<file path="config.mk">
export PLATFORM = asap7
export DESIGN_NAME = gpu_instruction_dispatcher
export DESIGN_NICKNAME = d
export VERILOG_FILES = /design/src/rtl/gpu_instruction_dispatcher.sv
export SDC_FILE = /design/constraint.sdc
export NUM_CORES = 1
export LEC_CHECK = 0
export BUFFER_PORTS_ARGS = -buffer_cell BUFx4_ASAP7_75t_R
export CAP_MARGIN = 20
export CORE_ASPECT_RATIO = 0.9
export CORE_MARGIN = 0.75
export CORE_UTILIZATION = 46
export CORNER = TC
export CTS_BUF_LIST = BUFx4_ASAP7_75t_R BUFx8_ASAP7_75t_R
export CTS_CLUSTER_DIAMETER = 40
export DETAILED_ROUTE_END_ITERATION = 8
export HOLD_SLACK_MARGIN = 3.0
export PLACE_DENSITY = 0.84
export SKIP_CTS_REPAIR_TIMING = 1
export SYNTH_ARGS = -nofsm -noshare
export SYNTH_HDL_FRONTEND = slang
export SYNTH_SLANG_ARGS = --single-unit
export TNS_END_PERCENT = 1
</file>
<file path="constraint.sdc">
# times in ps, capacitances in fF
create_clock -name clk -period 194 [get_ports clk]
set_input_delay 19.4 -clock clk [delete_from_list [all_inputs] [get_ports clk]]
set_output_delay 19.4 -clock clk [all_outputs]
set_load 1 [all_outputs]
</file>
<file path="src/rtl/gpu_instruction_dispatcher.sv">
// Pops GPU instructions, latches the command fields and issues them to the fill/line/arc raster units.
// Optional WAIT watchdog with abort: define GPU_DISPATCH_WATCHDOG_EN.
`ifndef WIDTH_BITS
`define WIDTH_BITS 10
`endif
`ifndef HEIGHT_BITS
`define HEIGHT_BITS 9
`endif
`ifndef CHANNEL_BITS
`define CHANNEL_BITS 8
`endif

module gpu_instruction_dispatcher #(
   parameter logic [3:0] OP_NOP  = 4'h0,
   parameter logic [3:0] OP_FILL = 4'h1,
   parameter logic [3:0] OP_LINE = 4'h2,
   parameter logic [3:0] OP_ARC  = 4'h3
`ifdef GPU_DISPATCH_WATCHDOG_EN
   ,
   parameter int unsigned TIMEOUT_CYCLES = 1023
`endif
) (
   input  logic                       clk,
   input  logic                       n_rst,
   input  logic                       enable_i,
   input  logic                       fifo_empty_i,
   output logic                       fifo_pop_o,
   input  logic [3:0]                 fifo_opcode_i,
   input  logic [`WIDTH_BITS-1:0]     fifo_x1_i,
   input  logic [`HEIGHT_BITS-1:0]    fifo_y1_i,
   input  logic [`WIDTH_BITS-1:0]     fifo_x2_i,
   input  logic [`HEIGHT_BITS-1:0]    fifo_y2_i,
   input  logic [`WIDTH_BITS-1:0]     fifo_rad_i,
   input  logic [`CHANNEL_BITS-1:0]   fifo_r_i,
   input  logic [`CHANNEL_BITS-1:0]   fifo_g_i,
   input  logic [`CHANNEL_BITS-1:0]   fifo_b_i,
   input  logic [2:0]                 fifo_oct_i,
   output logic [3:0]                 cmd_opcode_o,
   output logic [`WIDTH_BITS-1:0]     cmd_x1_o,
   output logic [`HEIGHT_BITS-1:0]    cmd_y1_o,
   output logic [`WIDTH_BITS-1:0]     cmd_x2_o,
   output logic [`HEIGHT_BITS-1:0]    cmd_y2_o,
   output logic [`WIDTH_BITS-1:0]     cmd_rad_o,
   output logic [`CHANNEL_BITS-1:0]   cmd_r_o,
   output logic [`CHANNEL_BITS-1:0]   cmd_g_o,
   output logic [`CHANNEL_BITS-1:0]   cmd_b_o,
   output logic [2:0]                 cmd_oct_o,
   output logic [2:0]                 start_o,
   input  logic [2:0]                 done_i,
   output logic [2:0]                 abort_o,
   output logic                       busy_o,
   output logic                       bad_opcode_o,
   output logic                       timeout_o,
   input  logic                       clear_err_i
);

   typedef enum logic [1:0] {IDLE, FETCH, ISSUE, WAIT} state_t;

   state_t     state_q, state_d;
   logic [2:0] active_q, active_d;
   logic       bad_q, bad_set;
   logic       done_hit;

`ifdef GPU_DISPATCH_WATCHDOG_EN
   localparam logic [9:0] TIMEOUT_VAL = 10'(TIMEOUT_CYCLES);
   logic [9:0] cnt_q;
   logic [2:0] abort_q;
   logic       timeout_q;
   logic       wd_fire;
`endif

   assign done_hit = |(done_i & active_q);

   always_comb begin
      state_d  = state_q;
      active_d = active_q;
      bad_set  = 1'b0;
`ifdef GPU_DISPATCH_WATCHDOG_EN
      wd_fire  = 1'b0;
`endif
      case (state_q)
         IDLE: if (enable_i && !fifo_empty_i) state_d = FETCH;
         FETCH: begin
            state_d = IDLE;
            if (fifo_opcode_i == OP_FILL) begin
               active_d = 3'b001;
               state_d  = ISSUE;
            end else if (fifo_opcode_i == OP_LINE) begin
               active_d = 3'b010;
               state_d  = ISSUE;
            end else if (fifo_opcode_i == OP_ARC) begin
               active_d = 3'b100;
               state_d  = ISSUE;
            end else if (fifo_opcode_i != OP_NOP) begin
               bad_set = 1'b1;
            end
         end
         ISSUE: state_d = WAIT;
         WAIT: begin
            if (done_hit) begin
               state_d = IDLE;
`ifdef GPU_DISPATCH_WATCHDOG_EN
            // fires on the cycle the count reaches the limit; a same-cycle done wins above
            end else if (cnt_q + 10'd1 == TIMEOUT_VAL) begin
               state_d = IDLE;
               wd_fire = 1'b1;
`endif
            end
         end
         default: state_d = IDLE;
      endcase
   end

   always_ff @(posedge clk or negedge n_rst) begin
      if (!n_rst) begin
         state_q      <= IDLE;
         active_q     <= '0;
         bad_q        <= 1'b0;
         cmd_opcode_o <= '0;
         cmd_x1_o     <= '0;
         cmd_y1_o     <= '0;
         cmd_x2_o     <= '0;
         cmd_y2_o     <= '0;
         cmd_rad_o    <= '0;
         cmd_r_o      <= '0;
         cmd_g_o      <= '0;
         cmd_b_o      <= '0;
         cmd_oct_o    <= '0;
      end else begin
         state_q  <= state_d;
         active_q <= active_d;
         if (clear_err_i)  bad_q <= 1'b0;
         else if (bad_set) bad_q <= 1'b1;
         if (state_q == FETCH) begin
            cmd_opcode_o <= fifo_opcode_i;
            cmd_x1_o     <= fifo_x1_i;
            cmd_y1_o     <= fifo_y1_i;
            cmd_x2_o     <= fifo_x2_i;
            cmd_y2_o     <= fifo_y2_i;
            cmd_rad_o    <= fifo_rad_i;
            cmd_r_o      <= fifo_r_i;
            cmd_g_o      <= fifo_g_i;
            cmd_b_o      <= fifo_b_i;
            cmd_oct_o    <= fifo_oct_i;
         end
      end
   end

`ifdef GPU_DISPATCH_WATCHDOG_EN
   always_ff @(posedge clk or negedge n_rst) begin
      if (!n_rst) begin
         cnt_q     <= '0;
         abort_q   <= '0;
         timeout_q <= 1'b0;
      end else begin
         if (state_q == ISSUE)     cnt_q <= '0;
         else if (state_q == WAIT) cnt_q <= cnt_q + 10'd1;
         abort_q <= wd_fire ? active_q : 3'b000;
         if (clear_err_i)  timeout_q <= 1'b0;
         else if (wd_fire) timeout_q <= 1'b1;
      end
   end

   assign abort_o   = abort_q;
   assign timeout_o = timeout_q;
`else
   assign abort_o   = '0;
   assign timeout_o = 1'b0;
`endif

   assign fifo_pop_o   = (state_q == FETCH);
   assign start_o      = (state_q == ISSUE) ? active_q : 3'b000;
   assign busy_o       = (state_q != IDLE);
   assign bad_opcode_o = bad_q;

endmodule

</file>
== Word-level counts from Yosys, hierarchy flattened ==
Cells that the tools add are included.

* Register bits after elaboration: 85
* Output and inout port bits: 89
* Logic and storage cells: 49

* Equality and inequality tests: 8
* Multiplexer cells: 17
* Bitwise gates (word level): 1
* Reductions and logical operators: 10

{| class="wikitable"
|+ Operator list
! cell !! number
|-
| $mux W3 || 4
|-
| $mux W2 || 5
|-
| $eq A4 B2 Y1 const B || 2
|-
| $pmux W2 S4 || 1
|-
| $mux W1 || 7
|-
| $eq A2 B2 Y1 const B || 2
|-
| $eq A4 B1 Y1 const B || 1
|-
| $ne A2 B2 Y1 const B || 2
|-
| $reduce_and A2 Y1 || 2
|-
| $reduce_bool A2 Y1 || 2
|-
| $reduce_bool A4 Y1 || 1
|-
| $and A3 B3 Y3 || 1
|-
| $reduce_bool A3 Y1 || 1
|-
| $reduce_or A3 Y1 || 1
|-
| $eq A2 B1 Y1 const B || 1
|-
| $logic_not A2 Y1 || 1
|-
| $logic_and A1 B1 Y1 || 1
|-
| $logic_not A1 Y1 || 1
|}

== Longest topological paths before layout ==
Gate-level depths: netlist of the first run.

* Word-level depth: 8
* Depth in mapped cells: 5
* Gate-level depth less buffers: 3

== Worst setup path before layout of the first run ==
No wires, ideal clock.

* Path kind: reg-to-reg
* Start point: reg state_q[1]
* End point: reg cmd_rad_o[2]
* Arrival time: 177.5 ps
* Data required time: 175.3 ps
* Slack: -2.3 ps
* Stages on the path, launching flop included: 5
* Buffers on the path: 2
* Period minus slack after synthesis: 196.3 ps
* Cells stage by stage: DFFASRHQNx1 BUFx3 BUFx2 AND3x1 AO21x2

* Longest elaborated chain between the ends: 1

{| class="wikitable"
|+ RTL lines
! element !! RTL line !! RTL
|-
| from (decl) || 59 || <nowiki>state_t state_q, state_d;</nowiki>
|-
| from (signal assigned) || 130 || <nowiki>state_q <= state_d;</nowiki>
|-
| $eq A2 B1 Y1 || 134 || <nowiki>if (state_q == FETCH) begin</nowiki>
|-
| to (signal assigned) || 140 || <nowiki>cmd_rad_o <= fifo_rad_i;</nowiki>
|-
| to (decl) || 43 || <nowiki>output logic [`WIDTH_BITS-1:0] cmd_rad_o,</nowiki>
|}

No other way between the ends.
A chain may end at the register's enable or synchronous reset.

== Final worst setup path of the first run ==
* Start point: reg state_q[0]
* End point: out start_o[1]

* Longest elaborated chain between the ends: 2

{| class="wikitable"
|+ RTL lines
! element !! RTL line !! RTL
|-
| $eq A2 B2 Y1 || 172 || <nowiki>assign start_o = (state_q == ISSUE) ? active_q : 3'b000;</nowiki>
|-
| $mux W3 || 172 ||
|-
| to (decl) || 48 || <nowiki>output logic [2:0] start_o,</nowiki>
|}

No other way between the ends.

==> results.cfg, run 1 <==
[run_status]
status = finished with violations
violations = negative setup slack

[worst_setup_path]
start_kind = flop
worstSetupEndpoint = start_o[1]
crit_chain = BUFx3 -> BUFx6f -> AND3x1 -> BUFx4f
path_buf_inv = 3
endpoint_kind = output pin
worstPathArrival_ps = 243
cp_slowest_cell = DFFASRHQNx1
cp.depth = 4
cpPeakStageDelay_ps = 83
r2r_start = state_q[0]
crit_family = flip-flops
reg2regPathDepth = 5
crit_path_start = state_q[0]
reg2reg_to = cmd_x2_o[5]
cp_max_fo = 4
rrSetupSlack_ps = -28
worst_ep_required_time_ps = 175
worstSetupPathType = flop to output pin

[yosys]
yosysTopAreaCell = DFFASRHQNx1
synth_area_leaders = DFFASRHQNx1 57%, AO21x2 14%, AND3x1 12%
synth.most_common_cell = INVx1
synth_seq_cells = 85
ys_seq_area_share_pct = 56.6
ys_top_cells_by_count = 88 x INVx1, 85 x DFFASRHQNx1, 81 x AND3x1
async_flop_share_pct = 100
syn_inst = 386
syn_avg_cell_area_sq_um = 0.148
ys_types = 25
synth-main-ff-cell = DFFASRHQNx1
synthesis.area_sq_um = 57.0
ys_warn_count = 1
synth_top_area_share_pct = 56.6

[die]
fp.dieH_um = 12.1
initial_core_util_pct = 47.4
io-pin-count = 176
die_area_sq_um = 160
fp-row-count = 38
fp.dieW_um = 13.2
core-area_sq_um = 120

[routing]
avgViaCountPerCell = 6.02
wl_um = 1410
route.vias.total = 4928
ant_nets = 0
wl_m4_um = 179
drc = 0
wl_m3_um = 678
drtIter0Drc = 135
drt_pass1_iterations = 4
wire_per_inst_um = 1.73
wl_m2_um = 483

[global_route]
grt_use_total_pct = 9.96
grt_max_degree = 42
grt_pass1_vias = 4335
grt_pass1_wl_um = 2060
overflow = 0

[place]
numPortBuffers = 171
gp_congestion = 0.553
place_hpwl_um = 984

[cts]
cts_root_buf = BUFx4
cts_sinks = 85
cts_tree = built
cts_buffer_depth = 2
clk_latency_ps = 63
htreeDepth = 3
clkTransAtPathRegs_ps = 23
cts_buffers = 9

[sta]
fin_skew_ps = 3.40
drv_slew = 0
holdWs_ps = 10.7
rsz0062_at_grt = yes
finalHoldViolCount = 0
worst_pin_slew_ps = 146
max_slew_margin_pct = 54.3
fin_crit_ps = 263
min_period_over_period_pct = 135
setup_viol = 89
worst_slack_ps = -68.6
max_freq_ghz = 3.81

[finish]
areaGrowthSynthToFinish_pct = 56.1
antenna_cells = 0
nNetsFinal = 825
multi_input_comb_area_sq_um = 17.4
ff_latch_area_sq_um = 32.2
final_core_util_pct = 74.0
n_fill_cell = 520
drive_above_1_share_pct = 52.3

[power_and_ir_drop]
p_leak_nw = 67.4
powerDensity_mw_per_mm2 = 33800
ir_drop_v = 0.0132
p_total_mw = 3.01

[min_path]
hold_class = primary input to async pin

[flow_run]
maxCapViolations = 0
## flip-flops by register name, indices dropped and copies added, names as in the netlist
| signal | count |
|---|---|
| cmd_rad_o | 10 |
| cmd_x1_o | 10 |
| cmd_x2_o | 10 |
| cmd_y1_o | 9 |
| cmd_y2_o | 9 |
| cmd_b_o | 8 |
| cmd_g_o | 8 |
| cmd_r_o | 8 |
| cmd_opcode_o | 4 |
| active_q | 3 |
| cmd_oct_o | 3 |
| state_q | 2 |
| bad_opcode_o | 1 |
## worst min-delay path, cell delays in order
cell and delay (ps):
BUFx2 13, BUFx2 16, BUFx4 29, BUFx6f 26
## placed cells by master, fill, tap and decap left out, drive strengths merged
cell	n
BUF	298
INV	91
DFFASRHQN	85
TIEHI	85
AND3	81
AO21	79
TIELO	4
NOR2	3
NAND2	3
AO211	2
AND4	2
AOI21	2
OA222	1
AND2	1
OR5	1
OA21	1
OR2	1
OAI22	1
OR3	1
## logic make-up (layout without fill, tap and decap cells)
group | Yosys count | in the layout | synth area share, %
AO/OA/AOI/OAI | 86 | 86 | 16.1
other | 2 | 89 | 0.154
buffers and inverters | 120 | 389 | 12.7
flip-flops | 85 | 85 | 56.6
AND/OR/NAND/NOR | 93 | 93 | 14.5
## report_power, final
part	total (mW)	switching, mW	leakage [nW]	internal, mW
Sequential	0.964	0.0892	14.5	0.875
Combinational	1.73	0.724	50.8	1.01
Clock	0.315	0.161	2.08	0.154
## per-layer routing
metal	part of all wire [%]	global-route usage (%)
M5	5.0	4.79
M3	48	17.6
M4	13	4.18
M7	0	0
M6	0	0
M2	34	23.2
## per-stage QoR
step / setup TNS, ps / instances / area (sq um) / setup slack [ps]
final: -1702 / 818 / 88.9 / -68.6
after global routing: -2055 / 818 / 88.9 / -77.9
after CTS: -1200 / 726 / 81.3 / -76.4
after detailed placement: -441 / 711 / 79.6 / -16.3
after global placement: -354 / 711 / 79.6 / -13.6
after floorplan: -89.0 / 473 / 60.8 / -1.26
## worst min-delay path by stage
stage | start | end
floorplan | n_rst | active_q[0]
global placement | clear_err_i | bad_opcode_o
detailed placement | clear_err_i | bad_opcode_o
CTS | clear_err_i | bad_opcode_o
global route | fifo_x1_i[8] | cmd_x1_o[8]
finish | n_rst | cmd_rad_o[6]
## final cells by class
class	count	share of cell area, %
Sequential cell	85	36.2
Clock buffer	14	1.85
Multi-Input combinational cell	179	19.6
Clock inverter	1	0.0656
Timing Repair Buffer	284	30.8
Inverter	90	4.59
Tie cell	89	4.38
Tap cell	76	2.49
Power figures use the tool's default switching activity.
==> run 2: changes to the inputs <==
- CORE_UTILIZATION: 46 -> 41
- PLACE_DENSITY: 0.84 -> 0.77
==> results.cfg, run 2 (synthesis results as in run 1) <==
[sta]
setup_viol = 88
max_slew_margin_pct = 62.1
max_freq_ghz = 3.98
drv_slew = 0
worst_pin_slew_ps = 121
fin_skew_ps = 3.44
rsz0062_at_grt = yes
finalHoldViolCount = 0
min_period_over_period_pct = 129
worst_slack_ps = -57.0
fin_crit_ps = 251
setup-tns-final_ps = -1709

[routing]
wl_um = 1390
wl_m4_um = 186
wire_per_inst_um = 1.67
drt_pass1_iterations = 3
drc = 0
drtIter0Drc = 153
wl_m2_um = 487
wl_m3_um = 659
ant_nets = 0
avgViaCountPerCell = 5.86
route.vias.total = 4895

[cts]
cts_root_buf = BUFx4
cts_buffer_depth = 2
cts_sinks = 85
htreeDepth = 3
clkTransAtPathRegs_ps = 24
cts_buffers = 9
cts_tree = built
clk_latency_ps = 63

[run_status]
status = finished with violations
violations = negative setup slack

[die]
fp-row-count = 41
die_area_sq_um = 177
fp.dieH_um = 12.7
io-pin-count = 176
initial_core_util_pct = 41.6
core-area_sq_um = 137
fp.dieW_um = 13.9

[power_and_ir_drop]
p_total_mw = 3.12
powerDensity_mw_per_mm2 = 34300
ir_drop_v = 0.0102
p_leak_nw = 70.0

[worst_setup_path]
cp_slowest_cell = DFFASRHQNx1
worstPathArrival_ps = 232
start_kind = flop
crit_top_cell = BUFx6f
cp_max_fo = 4
crit_chain = BUFx6f -> INVx5 -> BUFx6f -> AND3x1 -> BUFx4f
endpoint_kind = output pin
worstSetupPathType = flop to output pin
rrSetupSlack_ps = -30
cpPeakStageDelay_ps = 68
worst_ep_required_time_ps = 175

[global_route]
grt_pass1_wl_um = 2040
grt_max_degree = 44
grt_use_total_pct = 8.94
overflow = 0
grt_pass1_vias = 4344

[min_path]
hold_class = primary input to flop

[flow_run]
maxCapViolations = 0

[finish]
final_core_util_pct = 66.4
ff_latch_area_sq_um = 32.2
largestRegisters = cmd_rad_o x10, cmd_x1_o x10, cmd_x2_o x10
layout_commonest_cell = BUFx4
drive_above_1_share_pct = 53.1
areaGrowthSynthToFinish_pct = 59.6
antenna_cells = 0
layout_common_cells = 172 x BUFx4, 90 x BUFx2, 87 x INVx1
n_fill_cell = 637
nNetsFinal = 836
multi_input_comb_area_sq_um = 17.5

[place]
post-place-ws_ps = -16.6
place_hpwl_um = 975
gp_congestion = 0.574
numPortBuffers = 171
[run 2: cell types whose count changed in the layout (fill, tap and decap cells not counted), sizes merged]
cell and change:
BUF +12, INV -1
[run 2: cell type report]
class                      instances  share of cell area, %
multi-input combinational        179                   19.2
tie                               89                   4.28
inverter                          90                   4.52
tap                               82                   2.63
clock buffer                      15                   2.09
timing repair buffer             295                   31.8
sequential                        85                   35.4
[run 2: critical path: cells and delay by family, from the launching register on]
kind / cells / cell delay [ps]
AND/OR/NAND/NOR: 1 / 27
buffers and inverters: 4 / 72
flip-flops: 1 / 68
[run 2: power by group]
part	internal (mW)	switching (mW)	total, mW
clock network	0.178	0.161	0.339
registers	0.875	0.0846	0.959
logic	1.07	0.746	1.82
total	2.13	0.992	3.12
[run 2: path summary, 6_finish.rpt]
kind | from | to | cells after the start
max in group asynchronous | n_rst | cmd_x2_o[7] | 5
min in group asynchronous | n_rst | cmd_x1_o[5] | 5
setup reg to reg | state_q[0] | cmd_x1_o[0] | 6
hold / removal | fifo_b_i[3] | cmd_b_o[3] | 4
hold reg to reg | bad_opcode_o | bad_opcode_o | 1
setup / recovery | state_q[1] | start_o[1] | 5
[run 2: per-layer routing]
| layer | global-route usage [%] | share of wire, % |
|---|---|---|
| M6 | 0 | 0 |
| M5 | 3.78 | 4.2 |
| M2 | 20.4 | 35 |
| M3 | 16.5 | 47 |
| M7 | 0 | 0 |
| M4 | 3.77 | 13 |
[run 2: through the flow]
| step | instance area [sq um] | hold slack, ps | std cells |
|---|---|---|---|
| finish | 90.9 | 11.6 | 835 |
| global route | 90.9 | 7.66 | 835 |
| floorplan | 60.8 | -1.76 | 473 |
| detailed placement | 80.1 | 37.9 | 718 |
| global placement | 80.1 | 36.9 | 718 |
| CTS | 82.0 | -35.4 | 733 |
==> run 3: changes to the inputs <==
- RECOVER_POWER: default -> 25
==> results.cfg, run 3 (synthesis results as in run 1) <==
[sta]
max_freq_ghz = 3.98
worst_pin_slew_ps = 126
finalHoldViolCount = 0
fin_crit_ps = 251
rsz0062_at_grt = yes
fin_skew_ps = 3.45
drv_slew = 0
max_slew_margin_pct = 60.8
worst_slack_ps = -57.0
setup_viol = 88
min_period_over_period_pct = 129

[finish]
layout_common_cells = 172 x BUFx4, 93 x BUFx2, 87 x INVx1
drive_above_1_share_pct = 53.1
nNetsFinal = 836
areaGrowthSynthToFinish_pct = 59.3
layout_commonest_cell = BUFx4
fin_cells = 835
antenna_cells = 0
largestRegisters = cmd_rad_o x10, cmd_x1_o x10, cmd_x2_o x10

[flow_run]
maxCapViolations = 0

[worst_setup_path]
worstSetupEndpoint = start_o[1]
worst_ep_required_time_ps = 175
r2r_start = state_q[0]
worstSetupPathType = flop to output pin
endpoint_kind = output pin
reg2regPathDepth = 6
crit_path_start = state_q[1]
reg2reg_to = cmd_x1_o[0]
start_kind = flop
rrSetupSlack_ps = -28
cp_max_fo = 4
worstPathArrival_ps = 232

[power_and_ir_drop]
switching_power_mw = 0.991
sequentialPowerShare_pct = 30.8
p_total_mw = 3.12
clkPwrFrac_pct = 10.9
p_leak_nw = 69.7
powerDensity_mw_per_mm2 = 34300
ir_drop_v = 0.0102
switching_share_pct = 31.8
p_int_mw = 2.13
pwr-share-comb_pct = 58.3

[cts]
cts_buffers = 9
clk_latency_ps = 63
cts_buffer_depth = 2
clkTransAtPathRegs_ps = 24
cts_sinks = 85
cts_tree = built
htreeDepth = 3
cts_root_buf = BUFx4

[routing]
wl_m3_um = 658
drc = 0
wl_m4_um = 184
wire_per_inst_um = 1.66
ant_nets = 0
route.vias.total = 4927
wl_um = 1390
drt_pass1_iterations = 3
wl_m2_um = 489
avgViaCountPerCell = 5.90
drtIter0Drc = 162

[min_path]
hold_class = primary input to flop

[place]
place_inst = 718
place_hpwl_um = 975
gp_congestion = 0.574
post-place-ws_ps = -16.6
numPortBuffers = 171

[global_route]
use_m3_pct = 16.5
grt_pass1_vias = 4344
grt_pass1_wl_um = 2040
grt_use_total_pct = 8.94
grt-busiest-layer = M2
grt_util_m2_pct = 20.4
grtUsagem4_pct = 3.77
grt_max_degree = 44
overflow = 0

[run_status]
status = finished with violations
violations = negative setup slack

[die]
die_area_sq_um = 177
io-pin-count = 176
fp-row-count = 41
core-area_sq_um = 137
fp.dieH_um = 12.7
initial_core_util_pct = 41.6
fp.dieW_um = 13.9
run 3: stage by stage:
step                      instance area [sq um]  setup TNS, ps  util (%)  hold WS [ps]
after CTS                                  82.0          -1141      59.9         -35.4
after detailed placement                   80.1           -389      58.5          37.9
after floorplan                            60.8          -89.0         -         -1.76
after global routing                       90.7          -2079      66.3          7.66
final                                      90.7          -1644      66.3          11.9
after global placement                     80.1           -281      58.5          36.9
run 3: layer usage:
| metal | part of all wire [%] | vias up |
|---|---|---|
| M7 | 0 | - |
| M6 | 0 | 0 |
| M5 | 4.2 | 0 |
| M4 | 13 | 92 |
| M3 | 47 | 424 |
| M2 | 35 | 2555 |
| M1 | - | 1856 |
run 3: power groups by stage:
| stage | clock network, mW | registers, mW | logic (mW) |
|---|---|---|---|
| 2_1_floorplan | 0 | 0.966 | 1.07 |
| 3_3_place_gp | 0 | 0.976 | 1.62 |
| 3_5_place_dp | 0 | 0.980 | 1.63 |
| 4_1_cts | 0.343 | 0.964 | 1.64 |
| 5_1_grt | 0.360 | 0.971 | 1.90 |
| 6_report | 0.339 | 0.960 | 1.82 |
run 3: layout make-up:
class | instances | area [sq um]
Clock buffer | 15 | 1.90
Multi-Input combinational cell | 179 | 17.5
Tap cell | 82 | 2.39
Inverter | 90 | 4.11
Fill cell | 640 | 46.1
Timing Repair Buffer | 295 | 28.7
Sequential cell | 85 | 32.2
Tie cell | 89 | 3.89
run 3: worst min path at each step:
stage / slack [ps] / cells past startpoint / start / to
after floorplan: -2 / 0 / n_rst / active_q[0]
after global placement: 37 / 2 / clear_err_i / bad_opcode_o
after detailed placement: 38 / 2 / clear_err_i / bad_opcode_o
after CTS: -35 / 2 / clear_err_i / bad_opcode_o
after global routing: 8 / 4 / fifo_x1_i[8] / cmd_x1_o[8]
final: 12 / 4 / fifo_b_i[1] / cmd_b_o[1]
run 3: critical path: stages (launching register included):
cell,delay (ps)
DFFASRHQNx1,68
BUFx6f,27
INVx5,9
BUFx6f,16
AND3x1,27
BUFx4f,19
